$ cat src/rtl/seq_ctrl_pkg.sv
// Shared definitions for the instruction sequencer: opcodes, FSM states,
// register-write source encodings and the decoded control word.
package seq_ctrl_pkg;

    typedef enum logic [2:0] {
        S_IDLE   = 3'd0,
        S_FETCH  = 3'd1,
        S_DECODE = 3'd2,
        S_EXEC   = 3'd3,
        S_MEM    = 3'd4,
        S_WB     = 3'd5,
        S_HALT   = 3'd6,
        S_ERR    = 3'd7
    } state_e;

    localparam logic [2:0] SRC_ALU = 3'b000;
    localparam logic [2:0] SRC_MEM = 3'b001;
    localparam logic [2:0] SRC_ACM = 3'b010;
    localparam logic [2:0] SRC_LDM = 3'b011;
    localparam logic [2:0] SRC_STM = 3'b100;

    // Short-format opcodes live in IR[IW-2:IW-5]
    localparam logic [3:0] kLDR = 4'd0;
    localparam logic [3:0] kLDM = 4'd1;
    localparam logic [3:0] kSTM = 4'd2;
    localparam logic [3:0] kACM = 4'd3;
    localparam logic [3:0] kRXR = 4'd4;
    localparam logic [3:0] kSUB = 4'd5;
    localparam logic [3:0] kADD = 4'd6;
    localparam logic [3:0] kAND = 4'd7;
    localparam logic [3:0] kXOR = 4'd8;
    localparam logic [3:0] kCMP = 4'd9;
    localparam logic [3:0] kCLR = 4'd10;
    localparam logic [3:0] kLSL = 4'd11;
    localparam logic [3:0] kSTR = 4'd12;
    localparam logic [3:0] kBEQ = 4'd13;
    localparam logic [3:0] kBNE = 4'd14;
    localparam logic [3:0] kDUN = 4'd15;

    // Long-format selector in IR[IW-2]
    localparam logic kLDA = 1'b0;
    localparam logic kSTA = 1'b1;

    typedef struct packed {
        logic [2:0] src;
        logic       reg_wr;
        logic       mem_rd;
        logic       mem_wr;
        logic       branch;
        logic       branch_ne;
        logic       halt;
        logic       alu_from_reg;
    } ctrl_word_t;

    function automatic logic is_mem_op(input ctrl_word_t cw);
        return cw.mem_rd | cw.mem_wr;
    endfunction

endpackage

$ cat src/rtl/seq_ctrl_decode.sv
// Combinational opcode decoder: top five instruction bits to control word.
module ctrl_decode
    import seq_ctrl_pkg::*;
(
    input  logic [4:0]  op_hi,
    output ctrl_word_t  cw
);

    // Map the instruction's format/opcode bits onto the control word
    always_comb begin
        cw              = '0;
        cw.alu_from_reg = 1'b1;
        if (op_hi[4]) begin
            if (op_hi[3] == kSTA) begin
                cw.mem_wr = 1'b1;
            end else begin
                cw.mem_rd = 1'b1;
                cw.reg_wr = 1'b1;
                cw.src    = SRC_MEM;
            end
        end else begin
            case (op_hi[3:0])
                kLDR: begin
                    cw.mem_rd = 1'b1;
                    cw.reg_wr = 1'b1;
                    cw.src    = SRC_MEM;
                end
                kLDM: begin
                    cw.reg_wr = 1'b1;
                    cw.src    = SRC_LDM;
                end
                kSTM: begin
                    cw.reg_wr = 1'b1;
                    cw.src    = SRC_STM;
                end
                kACM, kRXR: begin
                    cw.reg_wr = 1'b1;
                    cw.src    = SRC_ACM;
                end
                kSUB, kADD, kAND, kXOR, kCMP, kCLR: cw.reg_wr = 1'b1;
                kLSL: begin
                    cw.reg_wr       = 1'b1;
                    cw.alu_from_reg = 1'b0;
                end
                kSTR: cw.mem_wr = 1'b1;
                kBEQ: cw.branch = 1'b1;
                kBNE: begin
                    cw.branch    = 1'b1;
                    cw.branch_ne = 1'b1;
                end
                kDUN:    cw.halt = 1'b1;
                default: cw.halt = 1'b0;
            endcase
        end
    end

endmodule

$ cat src/rtl/seq_ctrl.sv
// Multi-cycle instruction sequencer: fetch/decode/exec/mem/writeback FSM with
// memory timeout, halt handshake and a saturating retired-instruction counter.
module seq_ctrl
    import seq_ctrl_pkg::*;
#(
    parameter int IW      = 9,
    parameter int CNT_W   = 16,
    parameter int MEM_TMO = 15
) (
    input  logic             Clk,
    input  logic             Reset_n,
    input  logic             Start,
    input  logic             InstrValid,
    input  logic [IW-1:0]    Instruction,
    input  logic             Zero,
    input  logic             MemAck,
    output logic             InstrReq,
    output logic             PcEn,
    output logic             PcBranch,
    output logic             RegWrEn,
    output logic             MemRdReq,
    output logic             MemWrReq,
    output logic             ALUFromReg,
    output logic             Ack,
    output logic             Err,
    output logic [2:0]       RegWrSource,
    output logic [CNT_W-1:0] Retired
);

    localparam int WAIT_W = (MEM_TMO < 2) ? 1 : $clog2(MEM_TMO);
    localparam logic [CNT_W-1:0] CNT_MAX = '1;

    state_e            state_q, state_d;
    logic [IW-1:0]     ir_q, ir_d;
    ctrl_word_t        cw_q, cw_d, cw_dec_s;
    logic              taken_q, taken_d;
    logic [WAIT_W-1:0] wait_q, wait_d;
    logic [CNT_W-1:0]  retired_q, retired_d;
    logic instr_req_q, pc_en_q, pc_branch_q, reg_wr_q, mem_rd_q, mem_wr_q;
    logic alu_q, ack_q, err_q;
    logic instr_req_d, pc_en_d, pc_branch_d, reg_wr_d, mem_rd_d, mem_wr_d;
    logic alu_d, ack_d, err_d;
    logic [2:0] src_q, src_d;

    // Decoding the incoming IR value lets the control word be valid in DECODE
    ctrl_decode u_decode (
        .op_hi (ir_d[IW-1:IW-5]),
        .cw    (cw_dec_s)
    );

    // Next-state, instruction register, branch and timeout bookkeeping
    always_comb begin
        state_d = state_q;
        ir_d    = ir_q;
        cw_d    = cw_q;
        taken_d = taken_q;
        wait_d  = wait_q;
        case (state_q)
            S_IDLE:   state_d = Start ? S_FETCH : S_IDLE;
            S_FETCH: begin
                if (InstrValid) begin
                    ir_d    = Instruction;
                    state_d = S_DECODE;
                end else begin
                    state_d = S_FETCH;
                end
                cw_d    = cw_dec_s;
                taken_d = 1'b0;
            end
            S_DECODE: state_d = S_EXEC;
            S_EXEC: begin
                taken_d = cw_q.branch & (cw_q.branch_ne ? ~Zero : Zero);
                wait_d  = '0;
                if (cw_q.halt) begin
                    state_d = S_HALT;
                end else if (is_mem_op(cw_q)) begin
                    state_d = S_MEM;
                end else begin
                    state_d = S_WB;
                end
            end
            S_MEM: begin
                if (MemAck) begin
                    state_d = S_WB;
                    wait_d  = '0;
                end else if (wait_q == WAIT_W'(MEM_TMO - 1)) begin
                    state_d = S_ERR;
                end else begin
                    wait_d = wait_q + WAIT_W'(1);
                end
            end
            S_WB:    state_d = S_FETCH;
            S_HALT:  state_d = Start ? S_FETCH : S_HALT;
            S_ERR:   state_d = S_ERR;
            default: state_d = S_IDLE;
        endcase
    end

    // Retirement is counted on entry to WB or HALT, saturating at all-ones
    always_comb begin
        if ((state_d != state_q) && ((state_d == S_WB) || (state_d == S_HALT))
            && (retired_q != CNT_MAX)) begin
            retired_d = retired_q + CNT_W'(1);
        end else begin
            retired_d = retired_q;
        end
    end

    // Outputs are a function of the upcoming state so they register in step with it
    always_comb begin
        instr_req_d = 1'b0;
        pc_en_d     = 1'b0;
        pc_branch_d = 1'b0;
        reg_wr_d    = 1'b0;
        mem_rd_d    = 1'b0;
        mem_wr_d    = 1'b0;
        alu_d       = 1'b0;
        ack_d       = 1'b0;
        err_d       = 1'b0;
        src_d       = SRC_ALU;
        case (state_d)
            S_FETCH:  instr_req_d = 1'b1;
            S_DECODE: src_d = cw_d.src;
            S_EXEC: begin
                src_d = cw_d.src;
                alu_d = cw_d.alu_from_reg;
            end
            S_MEM: begin
                src_d    = cw_d.src;
                mem_rd_d = cw_d.mem_rd;
                mem_wr_d = cw_d.mem_wr;
            end
            S_WB: begin
                src_d       = cw_d.src;
                reg_wr_d    = cw_d.reg_wr;
                pc_en_d     = 1'b1;
                pc_branch_d = taken_d;
            end
            S_HALT:  ack_d = 1'b1;
            S_ERR:   err_d = 1'b1;
            default: src_d = SRC_ALU;
        endcase
    end

    // State and output registers
    always_ff @(posedge Clk or negedge Reset_n) begin
        if (!Reset_n) begin
            state_q     <= S_IDLE;
            ir_q        <= '0;
            cw_q        <= '0;
            taken_q     <= 1'b0;
            wait_q      <= '0;
            retired_q   <= '0;
            instr_req_q <= 1'b0;
            pc_en_q     <= 1'b0;
            pc_branch_q <= 1'b0;
            reg_wr_q    <= 1'b0;
            mem_rd_q    <= 1'b0;
            mem_wr_q    <= 1'b0;
            alu_q       <= 1'b0;
            ack_q       <= 1'b0;
            err_q       <= 1'b0;
            src_q       <= SRC_ALU;
        end else begin
            state_q     <= state_d;
            ir_q        <= ir_d;
            cw_q        <= cw_d;
            taken_q     <= taken_d;
            wait_q      <= wait_d;
            retired_q   <= retired_d;
            instr_req_q <= instr_req_d;
            pc_en_q     <= pc_en_d;
            pc_branch_q <= pc_branch_d;
            reg_wr_q    <= reg_wr_d;
            mem_rd_q    <= mem_rd_d;
            mem_wr_q    <= mem_wr_d;
            alu_q       <= alu_d;
            ack_q       <= ack_d;
            err_q       <= err_d;
            src_q       <= src_d;
        end
    end

    assign InstrReq    = instr_req_q;
    assign PcEn        = pc_en_q;
    assign PcBranch    = pc_branch_q;
    assign RegWrEn     = reg_wr_q;
    assign MemRdReq    = mem_rd_q;
    assign MemWrReq    = mem_wr_q;
    assign ALUFromReg  = alu_q;
    assign Ack         = ack_q;
    assign Err         = err_q;
    assign RegWrSource = src_q;
    assign Retired     = retired_q;

endmodule

$ cat config.mk
export PLATFORM = ihp-sg13g2
export DESIGN_NAME = seq_ctrl
export DESIGN_NICKNAME = d
export VERILOG_FILES = /design/src/rtl/seq_ctrl_pkg.sv /design/src/rtl/seq_ctrl_decode.sv /design/src/rtl/seq_ctrl.sv
export SDC_FILE = /design/constraint.sdc
export NUM_CORES = 1
export LEC_CHECK = 0
export BUFFER_PORTS_ARGS = -buffer_cell sg13g2_buf_4
export CAP_MARGIN = 10
export CELL_PAD_IN_SITES_DETAIL_PLACEMENT = 1
export CELL_PAD_IN_SITES_GLOBAL_PLACEMENT = 1
export CORE_AREA = 24 24 102 162
export DETAILED_ROUTE_END_ITERATION = 8
export DIE_AREA = 0 0 126 186
export PLACE_DENSITY = 0.78
export SETUP_SLACK_MARGIN = 0.2
export SLEW_MARGIN = 25
export SYNTH_ARGS = -nofsm -noshare
export SYNTH_HDL_FRONTEND = slang
export SYNTH_SLANG_ARGS = --single-unit
$ cat constraint.sdc
create_clock -name Clk -period 2.2 [get_ports Clk]
set_clock_uncertainty 0.15 [all_clocks]
set_input_delay 0.11 -clock Clk [delete_from_list [all_inputs] [get_ports Clk]]
set_output_delay 0.11 -clock Clk [all_outputs]
set_load 0.005 [all_outputs]
## Yosys cells after proc, flatten, opt, wreduce, memory -nomap -nowiden

Index checks and enable logic that the tools add are counted.

- Flip-flop bits (word level): 55
- Latch bits: 0
- RAM bits: 0
- Memory bits (read-only): 0
- Input port bits: 15
- Word-level logic and storage cells: 112
- Memories: 0

- Add/sub/neg operators: 2
- Multipliers: 0
- Divide/modulo/power cells: 0
- Magnitude comparators: 0
- Equality and inequality tests: 33
- Shifts and indexed selects: 0
- Mux-type cells: 38
- Bitwise logic cells: 3
- Reduce and logical (&&, ||, !) cells: 12

Operator list:

| cell | count |
|---|---|
| 4-bit equality test (second input constant) | 9 |
| 3-bit equality test (second input constant) | 8 |
| 3-bit case mux with 8 select lines | 1 |
| 1-bit 2-to-1 mux | 20 |
| 9-bit 2-to-1 mux | 2 |
| 16-bit by 1-bit adder with 16-bit output (second input constant) | 1 |
| 4-bit by 3-bit equality test with 1-bit output (second input constant) | 4 |
| 16-bit inequality test (second input constant) | 1 |
| 3-bit 2-to-1 mux | 5 |
| 3-bit by 2-bit equality test with 1-bit output (second input constant) | 4 |
| 4-bit 2-to-1 mux | 3 |
| 3-bit case mux with 4 select lines | 1 |
| 12-bit OR reduction | 1 |
| 10-bit 2-to-1 mux | 1 |
| 4-bit by 2-bit equality test with 1-bit output (second input constant) | 2 |
| 4-bit case mux with 2 select lines | 1 |
| 3-bit by 1-bit equality test with 1-bit output (second input constant) | 2 |
| 6-bit 2-to-1 mux | 1 |
| 4-bit by 1-bit adder with 4-bit output (second input constant) | 1 |
| 4-bit by 1-bit equality test with 1-bit output (second input constant) | 1 |
| 4-bit logical NOT | 1 |
| 2-bit 2-to-1 mux | 2 |
| 2-bit AND reduction | 2 |
| 2-bit OR reduction | 2 |
| other kinds (11) | 12 |

## Logic depth before layout (Yosys ltp)

Gate-level depths: netlist of the first run.

- Word-level depth: 8
- Depth in mapped cells: 10
- Mapped depth without buffers: 8

## Cells and area by module

A second synthesis of the first run with hierarchy kept.

- Cell total of the unflattened synthesis: 242
- Area, all modules: 4,575.9 µm²

Modules (own cells, without submodules):

| module | times used | cells each | area an instance (µm²) | seq. area each (µm²) |
|---|---|---|---|---|
| seq_ctrl | 1 | 219 | 4,345.5 | 2,498.4 |
| ctrl_decode | 1 | 23 | 230.4 | 0.0 |

## Worst setup path before layout of the first run

OpenSTA, ideal clock, no wires.

- Kind: register to register
- From: register state_q[1]
- To: register retired_q[14] (netlist: Retired[14])
- Setup time: 122 ps
- Arrival time: 1,274 ps
- Data required time: 1,928 ps
- Path slack: 654 ps
- Cell stages (with the launch flop): 9
- Path buffers: 0
- Clock period less this slack: 1,546 ps
- Cells stage by stage: dfrbpq_1 -> inv_1 -> or4_1 -> a21oi_1 -> nand2_2 -> inv_4 -> mux2_2 -> nor4_2 -> mux2_1

- Elaborated cells between the ends (all ways): 17
- Classes of those cells: 10 x eq/ne; 3 x mux; 4 x reduce/logical

RTL lines:

| what | RTL line | RTL |
|---|---|---|
| from (decl) | seq_ctrl.sv:33 | `state_e state_q, state_d;` |
| from (signal assigned) | seq_ctrl.sv:165 | `state_q <= state_d;` |
| 3-bit equality test, or another cell as far along | seq_ctrl.sv:58 | `case (state_q)` |
| 3-bit case mux with 8 select lines (*) | seq_ctrl.sv:58 |  |
| via state_d[0] | seq_ctrl.sv:33 |  |
| 3-bit equality test | seq_ctrl.sv:101 | `if ((state_d != state_q) && ((state_d == S_WB) \|\| (state_d == S_HALT))` |
| 1-bit logical OR | seq_ctrl.sv:101 |  |
| 1-bit logical AND (*) | seq_ctrl.sv:101 |  |
| 1-bit logical AND (*) | seq_ctrl.sv:102 | `&& (retired_q != CNT_MAX)) begin` |
| to (signal assigned) | seq_ctrl.sv:170 | `retired_q <= retired_d;` |
| to (decl) | seq_ctrl.sv:38 | `logic [CNT_W-1:0] retired_q, retired_d;` |

Mark *: on every way through the listed nets, which the timed path passes. The rest lies on a longest branch.
A chain may end at the register's enable or synchronous reset.

==> results.cfg, run 1 <==
[worst_hold_path]
hold_class = input port to flop

[logic_synthesis]
synthMostInstantiatedCell = dfrbpq_1
synth_flop_cell = dfrbpq_1
syn_inst = 250
synth.area.top_cells = dfrbpq_1, mux2_1, nand2_1
syn-cell-area_um2 = 4550
synth_cell_types = 36
syn_area_per_cell_um2 = 18.2
ys_seq_area_share_pct = 54.9
ys_ff_latch = 51
syn_nets = 265
synth_top_area_share_pct = 54.9
yosysWarnings = 1
synth_largest_area_cell = dfrbpq_1
synth_common_cells = dfrbpq_1, nand2_1, nor2_1

[critical_path]
cp_data_required_time_ps = 2170
endpoint_kind = flop
cp_max_fo = 8
crit_type = flop to flop
start_kind = flop
crit_arrival_ps = 1840

[global_route]
grt_remaining_overflow = 0
grtUsagemetal2_pct = 16.9
grtUsagemetal3_pct = 6.31
grt_antenna_before_repair = 0
grt_pass1_vias = 1992
grt_usage_pct = 5.48
grt_pass1_wl_um = 14000
grt_busiest_layer = Metal2
grt_util_metal4_pct = 0
grt_max_degree = 9

[routing]
drt-total-wl_um = 8680
post-route-drc-count = 0
via_per_inst = 6.16
antenna_left = 0
vias = 1935
wl_per_cell_um = 27.7
drtIter0Drc = 111
dr.pass1.iters = 4

[power_and_ir_drop]
power_density_nw_per_um2 = 559
ir_worst_vdd_v = 0.00548
p_total_mw = 2.98
leakage_nw = 307

[run_status]
status = complete, no violations

[final_layout]
fin_nets = 326
finalNonFillerCells = 314
final_core_util_pct = 51.9
drive_gt1_share_pct = 19.1
insertedDiodeCount = 0
syn2layout_area_growth_pct = 17.1

[floorplanning]
die_height_um = 186
row_count = 35
die_w_um = 126
die-area_um2 = 23400
start_util_pct = 44.3
tap_cells = 0
core_area_um2 = 10300
ios = 43

[place]
dp_hpwl_um = 7010
placed_cells = 294
gp_congestion = 0.506
port_buffers = 38

[timing]
hold-worst-slack_ps = 8.82
worst_pin_slew_ps = 323
tns_ps = 0
slew_viol_final = 0
period_share_pct = 85.1
rsz0062_at_grt = false
layout_min_cycle_time_ps = 1870
drv_fanout = 0
finalSetupViolations = 0
max_freq_ghz = 0.534
hold_viol = 0
relSlewSlack_pct = 87.1

[run]
drv_cap = 0

[clock_tree]
cts_buffers = 9
cts_max_level = 3
path_clk_slew_ps = 50
cts_buffer_depth = 2
numClockSinks = 51
clk_latency_ps = 240
cts_tree = built
ctsRootBufferMaster = buf_4
cts_setup_buffers = 0
-- stage by stage --
step                setup slack (ps)  instance area (um^2)
floorplan                        654                  4550
global placement                 374                  5070
detailed placement               347                  5070
CTS                              322                  5330
global route                     207                  5330
finish                           329                  5330
-- worst max-delay path: stages (launching register included) --
cell and delay (ps):
dfrbpq_1 230, buf_1 150, nand2b_1 160, nor3_2 300, mux2_1 290, mux2_1 210
o21ai_1 150, and2_1 120
-- kinds of logic (layout without fill, tap and decap cells) --
logic type | Yosys count | after routing | share of synthesized area [%]
xor gates and xnor gates | 14 | 14 | 4.46
and+or+nand+nor | 116 | 116 | 23.6
muxes | 12 | 12 | 4.82
AOI/OAI and AO/OA | 32 | 32 | 7.05
buffers and inverters | 25 | 89 | 5.18
DFF | 51 | 51 | 54.9
-- final timing paths --
path | slack [ps] | endpoint | from | depth (start not counted)
max | 330 | RegWrSource[1] | state_q[2] | 7
max reg2reg | 330 | RegWrSource[1] | state_q[2] | 7
min in group asynchronous | 290 | RegWrSource[2] | Reset_n | 2
min reg2reg | 150 | Retired[8] | Retired[8] | 1
max in group asynchronous | 1040 | InstrReq | Reset_n | 4
min | 9 | taken_q | Zero | 4
-- cell type report --
class,count,area [um^2]
Inverter,16,94.3
Fill cell,698,4950
Timing Repair Buffer,59,760
Clock inverter,5,27.2
Clock buffer,9,131
Multi-Input combinational cell,174,1820
Sequential cell,51,2500
-- routing by layer --
metal,routed length [um],vias to the layer above
Metal1,-,1013
Metal2,5480,877
Metal3,2840,45
Metal4,360,0
Metal5,0,-
-- power by group --
| group | total (mW) | switching, mW | internal, mW |
|---|---|---|---|
| Sequential | 1.73 | 0.112 | 1.62 |
| Clock | 0.362 | 0.205 | 0.158 |
| Combinational | 0.888 | 0.479 | 0.409 |
-- sequential cells by signal, summed over array words and instances (netlist names) --
signal / count
ALUFromReg: 1
Ack: 1
Err: 1
InstrReq: 1
MemRdReq: 1
MemWrReq: 1
PcBranch: 1
PcEn: 1
RegWrEn: 1
RegWrSource: 3
Retired: 16
cw_q: 10
ir_q: 5
state_q: 3
taken_q: 1
wait_q: 4
-- cells in the final DEF (no fill, tap or decap), types with 2 or more instances in the layout --
cell type	Yosys	routed
a21oi_1	8	8
buf_4	1	47
xnor2_1	5	5
dfrbpq_1	51	51
xor2_1	9	9
buf_1	2	14
inv_1	14	19
a21o_1	2	2
nand4_1	5	5
nand3_1	16	16
nor4_1	3	3
nor2_1	17	16
mux2_1	11	11
and2_1	11	11
dlygate4sd3_1	0	6
nor3_2	4	4
o21ai_1	15	15
nand3b_1	2	2
and3_1	2	2
nand2b_1	8	8
a22oi_1	4	4
a221oi_1	3	3
nor2b_1	5	5
or2_1	6	6
nand2_1	24	24
nor3_1	5	5
nand2_2	2	2
and4_1	2	2
-- timing repair --
item,4_1_cts,5_1_grt
endpoints found under the hold margin,8,0
resized for setup,0,2
hold buffers,6,0
endpoints found under the setup margin,0,4
Power figures use the tool's default switching activity.
==> run 2: changes to the inputs <==
--- a/config.mk
+++ b/config.mk
@@ -12,7 +12,9 @@
 export CORE_AREA = 24 24 102 162
 export DETAILED_ROUTE_END_ITERATION = 8
 export DIE_AREA = 0 0 126 186
+export HOLD_SLACK_MARGIN = 0.08
 export PLACE_DENSITY = 0.78
+export RECOVER_POWER = 100
 export SETUP_SLACK_MARGIN = 0.2
 export SLEW_MARGIN = 25
 export SYNTH_ARGS = -nofsm -noshare
==> results.cfg, run 2 (same netlist as run 1, synthesis figures left out) <==
[run_status]
status = complete, no violations

[critical_path]
cp_data_required_time_ps = 2170
endpoint_kind = flop
r2r_start = state_q[0]
crit_arrival_ps = 1880
ff2ff_setup_slack_ps = 290
crit_type = flop to flop
rr_worst_depth = 10
r2r_end = Retired[13]
start_kind = flop
cp_max_fo = 8

[final_layout]
fin_nets = 330
layout_commonest_cell = dfrbpq_1
fillers = 694
final_core_util_pct = 52.0
multi_input_area_um2 = 1790
regArea_um2 = 2500
drive_gt1_share_pct = 7.55
largest_reg_flops = 16
final_cell_mix = dfrbpq_1, dlygate4sd2_1, nand2_1, inv_1, buf_4
syn2layout_area_growth_pct = 17.5
design_area_um2 = 5350
insertedDiodeCount = 0

[floorplanning]
ios = 43
die_w_um = 126
die-area_um2 = 23400
tap_cells = 0
row_count = 35
start_util_pct = 44.3
die_height_um = 186
core_area_um2 = 10300

[routing]
wl_metal4_um = 141
drtIter0Drc = 119
wl_per_cell_um = 27.7
antenna_left = 0
wl_metal2_um = 5840
post-route-drc-count = 0
metal3_length_um = 2820
via_per_inst = 6.13
dr.pass1.iters = 4
dr.max_layer_used = Metal4
vias = 1949
drt-total-wl_um = 8810

[place]
port_buffers = 38
gp_congestion = 0.506
dp_slack_ps = 347
place_area_um2 = 5070
dp_hpwl_um = 7010

[timing]
hold-worst-slack_ps = 140
rsz0062_at_grt = false
finalSetupViolations = 0
worst_pin_slew_ps = 318
hold_viol = 0
relSlewSlack_pct = 87.3
max_freq_ghz = 0.523
tns_ps = 0
slew_viol_final = 0
layout_min_cycle_time_ps = 1910
worst_slack_ps = 288
drv_fanout = 0
period_share_pct = 86.9

[power_and_ir_drop]
leakage_nw = 302
power_density_nw_per_um2 = 550
ir_worst_vdd_v = 0.00369

[global_route]
grt_pass1_wl_um = 14100
grt_usage_pct = 5.51
grt_remaining_overflow = 0
grt_max_degree = 9
grt_antenna_before_repair = 0
grt_pass1_vias = 2003

[clock_tree]
cts_setup_buffers = 0
cts_tree = built
clk_latency_ps = 240
cts_buffer_depth = 2
numClockSinks = 51
path_clk_slew_ps = 50
cts_buffers = 9
cts_max_level = 3
ctsRootBufferMaster = buf_4

[worst_hold_path]
worstHoldEndpoint = Retired[8]
hold_class = flop to flop
hp-start = Retired[8]
whs_path_depth = 1

[run]
drv_cap = 0
## run 2: changes by cell type in the layout (fill, tap and decap cells not counted), moves of 2 or more
cell / change
buf_1: +2
nor3_1: +3
dlygate4sd3_1: +4
nor3_2: -3
nand2_1: +2
dlygate4sd2_1: +27
buf_4: -29
nand2_2: -2
## run 2: worst max-delay path by stage
stage,startpoint,endpoint,slack [ps]
4_1_cts,state_q[2],RegWrSource[1],320
2_1_floorplan,state_q[1],Retired[14],650
6_report,state_q[0],Retired[13],290
3_5_place_dp,state_q[1],Retired[13],350
5_1_grt,state_q[0],ALUFromReg,120
3_3_place_gp,state_q[2],RegWrSource[1],370
## run 2: stage by stage
| step | power (mW) | std cells |
|---|---|---|
| CTS | 3.01 | 318 |
| floorplan | 2.35 | 250 |
| finish | 2.94 | 318 |
| global route | 3.12 | 318 |
| detailed placement | 2.64 | 294 |
| global placement | 2.61 | 294 |
## run 2: routing by layer
layer,vias up,global-route usage [%]
Metal1,1020,-
Metal2,906,17.1
Metal3,23,6.29
Metal4,0,0
Metal5,-,0
## run 2: layout make-up
type	instances	area share (%)
sequential	51	46.7
multi-input combinational	174	33.5
timing repair buffer	63	15.2
clock buffer	9	2.44
inverter	16	1.73
clock inverter	5	0.509
## run 2: worst max-delay path, cell delays in order (launching register included)
cell	delay, ps
dfrbpq_1	200
buf_1	140
nor2_1	130
and2_1	190
nand2_1	150
nand2_1	140
inv_4	50
mux2_2	180
buf_1	120
nor3_1	150
mux2_1	190
## run 2: where the power goes
part           switching [mW]  internal (mW)
sequential              0.104           1.62
clock                   0.207          0.158
combinational           0.470          0.389
total                   0.781           2.16
## run 2: repair_timing
action                                 4_1_cts  5_1_grt
hold buffers                                10        0
setup endpoints to repair                    0        4
gates resized for setup                      0        2
endpoints found under the hold margin       17        0
==> run 3: changes to the inputs <==
==> constraint.sdc (replaced) <==
create_clock -name Clk -period 2.2 [get_ports Clk]
set_clock_uncertainty 0.15 [all_clocks]
set_input_delay 0.66 -clock Clk [delete_from_list [all_inputs] [get_ports Clk]]
set_output_delay 0.66 -clock Clk [all_outputs]
set_load 0.005 [all_outputs]
==> results.cfg, run 3 (same netlist as run 1, synthesis figures left out) <==
[final_layout]
design_area_um2 = 5220
final_cell_mix = dfrbpq_1, dlygate4sd2_1, nand2_1, buf_1, inv_1
insertedDiodeCount = 0
syn2layout_area_growth_pct = 14.5
drive_gt1_share_pct = 6.37
layout_commonest_cell = dfrbpq_1
fin_nets = 326
finalNonFillerCells = 314
largest_reg_flops = 16

[critical_path]
cp_data_required_time_ps = 2170
crit_type = input port to flop
cp_max_fo = 7
endpoint_kind = flop
ff2ff_setup_slack_ps = 290
r2r_start = state_q[1]
start_kind = input port
r2r_end = Retired[14]
rr_worst_depth = 9
crit_arrival_ps = 1920

[routing]
antenna_left = 0
post-route-drc-count = 0
wl_per_cell_um = 27.9
via_per_inst = 6.25
vias = 1964
dr.pass1.iters = 4
drt-total-wl_um = 8750
drtIter0Drc = 157

[timing]
worst_pin_slew_ps = 279
worst_slack_ps = 249
slew_viol_final = 0
layout_min_cycle_time_ps = 1950
finalSetupViolations = 0
rsz0062_at_grt = false
period_share_pct = 88.7
hold-worst-slack_ps = 142
max_freq_ghz = 0.513
tns_ps = 0
relSlewSlack_pct = 88.9
drv_fanout = 0
hold_viol = 0

[clock_tree]
path_clk_slew_ps = 50
cts_buffers = 9
cts-resized-gates = 0
cts_tree = built
cts_max_level = 3
cts_hold_buf = 0
cts_setup_buffers = 0
clk_latency_ps = 240
numClockSinks = 51
ctsRootBufferMaster = buf_4
cts_buffer_depth = 2

[place]
placed_cells = 300
dp_hpwl_um = 7150
port_buffers = 38
gp_congestion = 0.500
dp_slack_ps = 133
place_area_um2 = 5120

[power_and_ir_drop]
p_comb_share_pct = 28.8
sw_frac_of_total_pct = 26.5
power_density_nw_per_um2 = 563
leakage_nw = 309
clkPwrFrac_pct = 12.3
p_int_mw = 2.16
p_sw_uw = 779
pwr-share-seq_pct = 58.9
ir_worst_vdd_v = 0.00354

[floorplanning]
row_count = 35
ios = 43
start_util_pct = 44.3
core_area_um2 = 10300
tap_cells = 0
die-area_um2 = 23400
die_height_um = 186
die_w_um = 126

[run_status]
status = complete, no violations

[global_route]
grt_remaining_overflow = 0
grt_usage_pct = 5.56
grt_max_degree = 9
grt_pass1_vias = 1989
grt_antenna_before_repair = 0
grt_pass1_wl_um = 14000

[worst_hold_path]
hold_class = flop to flop
whs_path_depth = 1
worstHoldEndpoint = Retired[3]
hp-start = Retired[3]

[run]
drv_cap = 0
run 3: metrics by stage:
step / total power, mW / utilization [%]
global placement: 2.63 / 49.8
finish: 2.94 / 50.7
global route: 3.12 / 50.7
detailed placement: 2.65 / 49.8
CTS: 3.01 / 51.3
floorplan: 2.35 / -
run 3: final cells by class:
cell class / instances / area (um^2)
clock inverter: 5 / 27.2
sequential: 51 / 2500
multi-input combinational: 174 / 1790
inverter: 16 / 92.5
fill: 706 / 5070
timing repair buffer: 59 / 675
clock buffer: 9 / 131
run 3: how the worst max path moves through the flow:
stage | start | slack, ps | to | cells after the start
after floorplan | MemAck | 320 | Retired[14] | 9
after detailed placement | InstrValid | 130 | Retired[14] | 9
final | InstrValid | 250 | Retired[14] | 9
after global routing | state_q[1] | 140 | Retired[6] | 10
after CTS | state_q[1] | 350 | Retired[14] | 9
after global placement | InstrValid | 150 | ALUFromReg | 7
run 3: power by group through the flow:
stage	registers, mW	clock network, mW	logic, mW
floorplan	1.72	0	0.632
global placement	1.75	0	0.872
detailed placement	1.76	0	0.888
CTS	1.74	0.374	0.894
global route	1.75	0.411	0.958
finish	1.73	0.361	0.846
run 3: critical path: stages:
cell and delay, ps:
buf_1 110, inv_1 80, a21oi_1 70, a21oi_1 90
nand2_1 160, inv_4 60, mux2_1 240, nor4_2 250
mux2_1 210
run 3: per-layer routing:
metal	track usage, %	wire (um)
Metal2	17.7	5770
Metal3	6.02	2820
Metal4	0.0804	169
Metal5	0	0
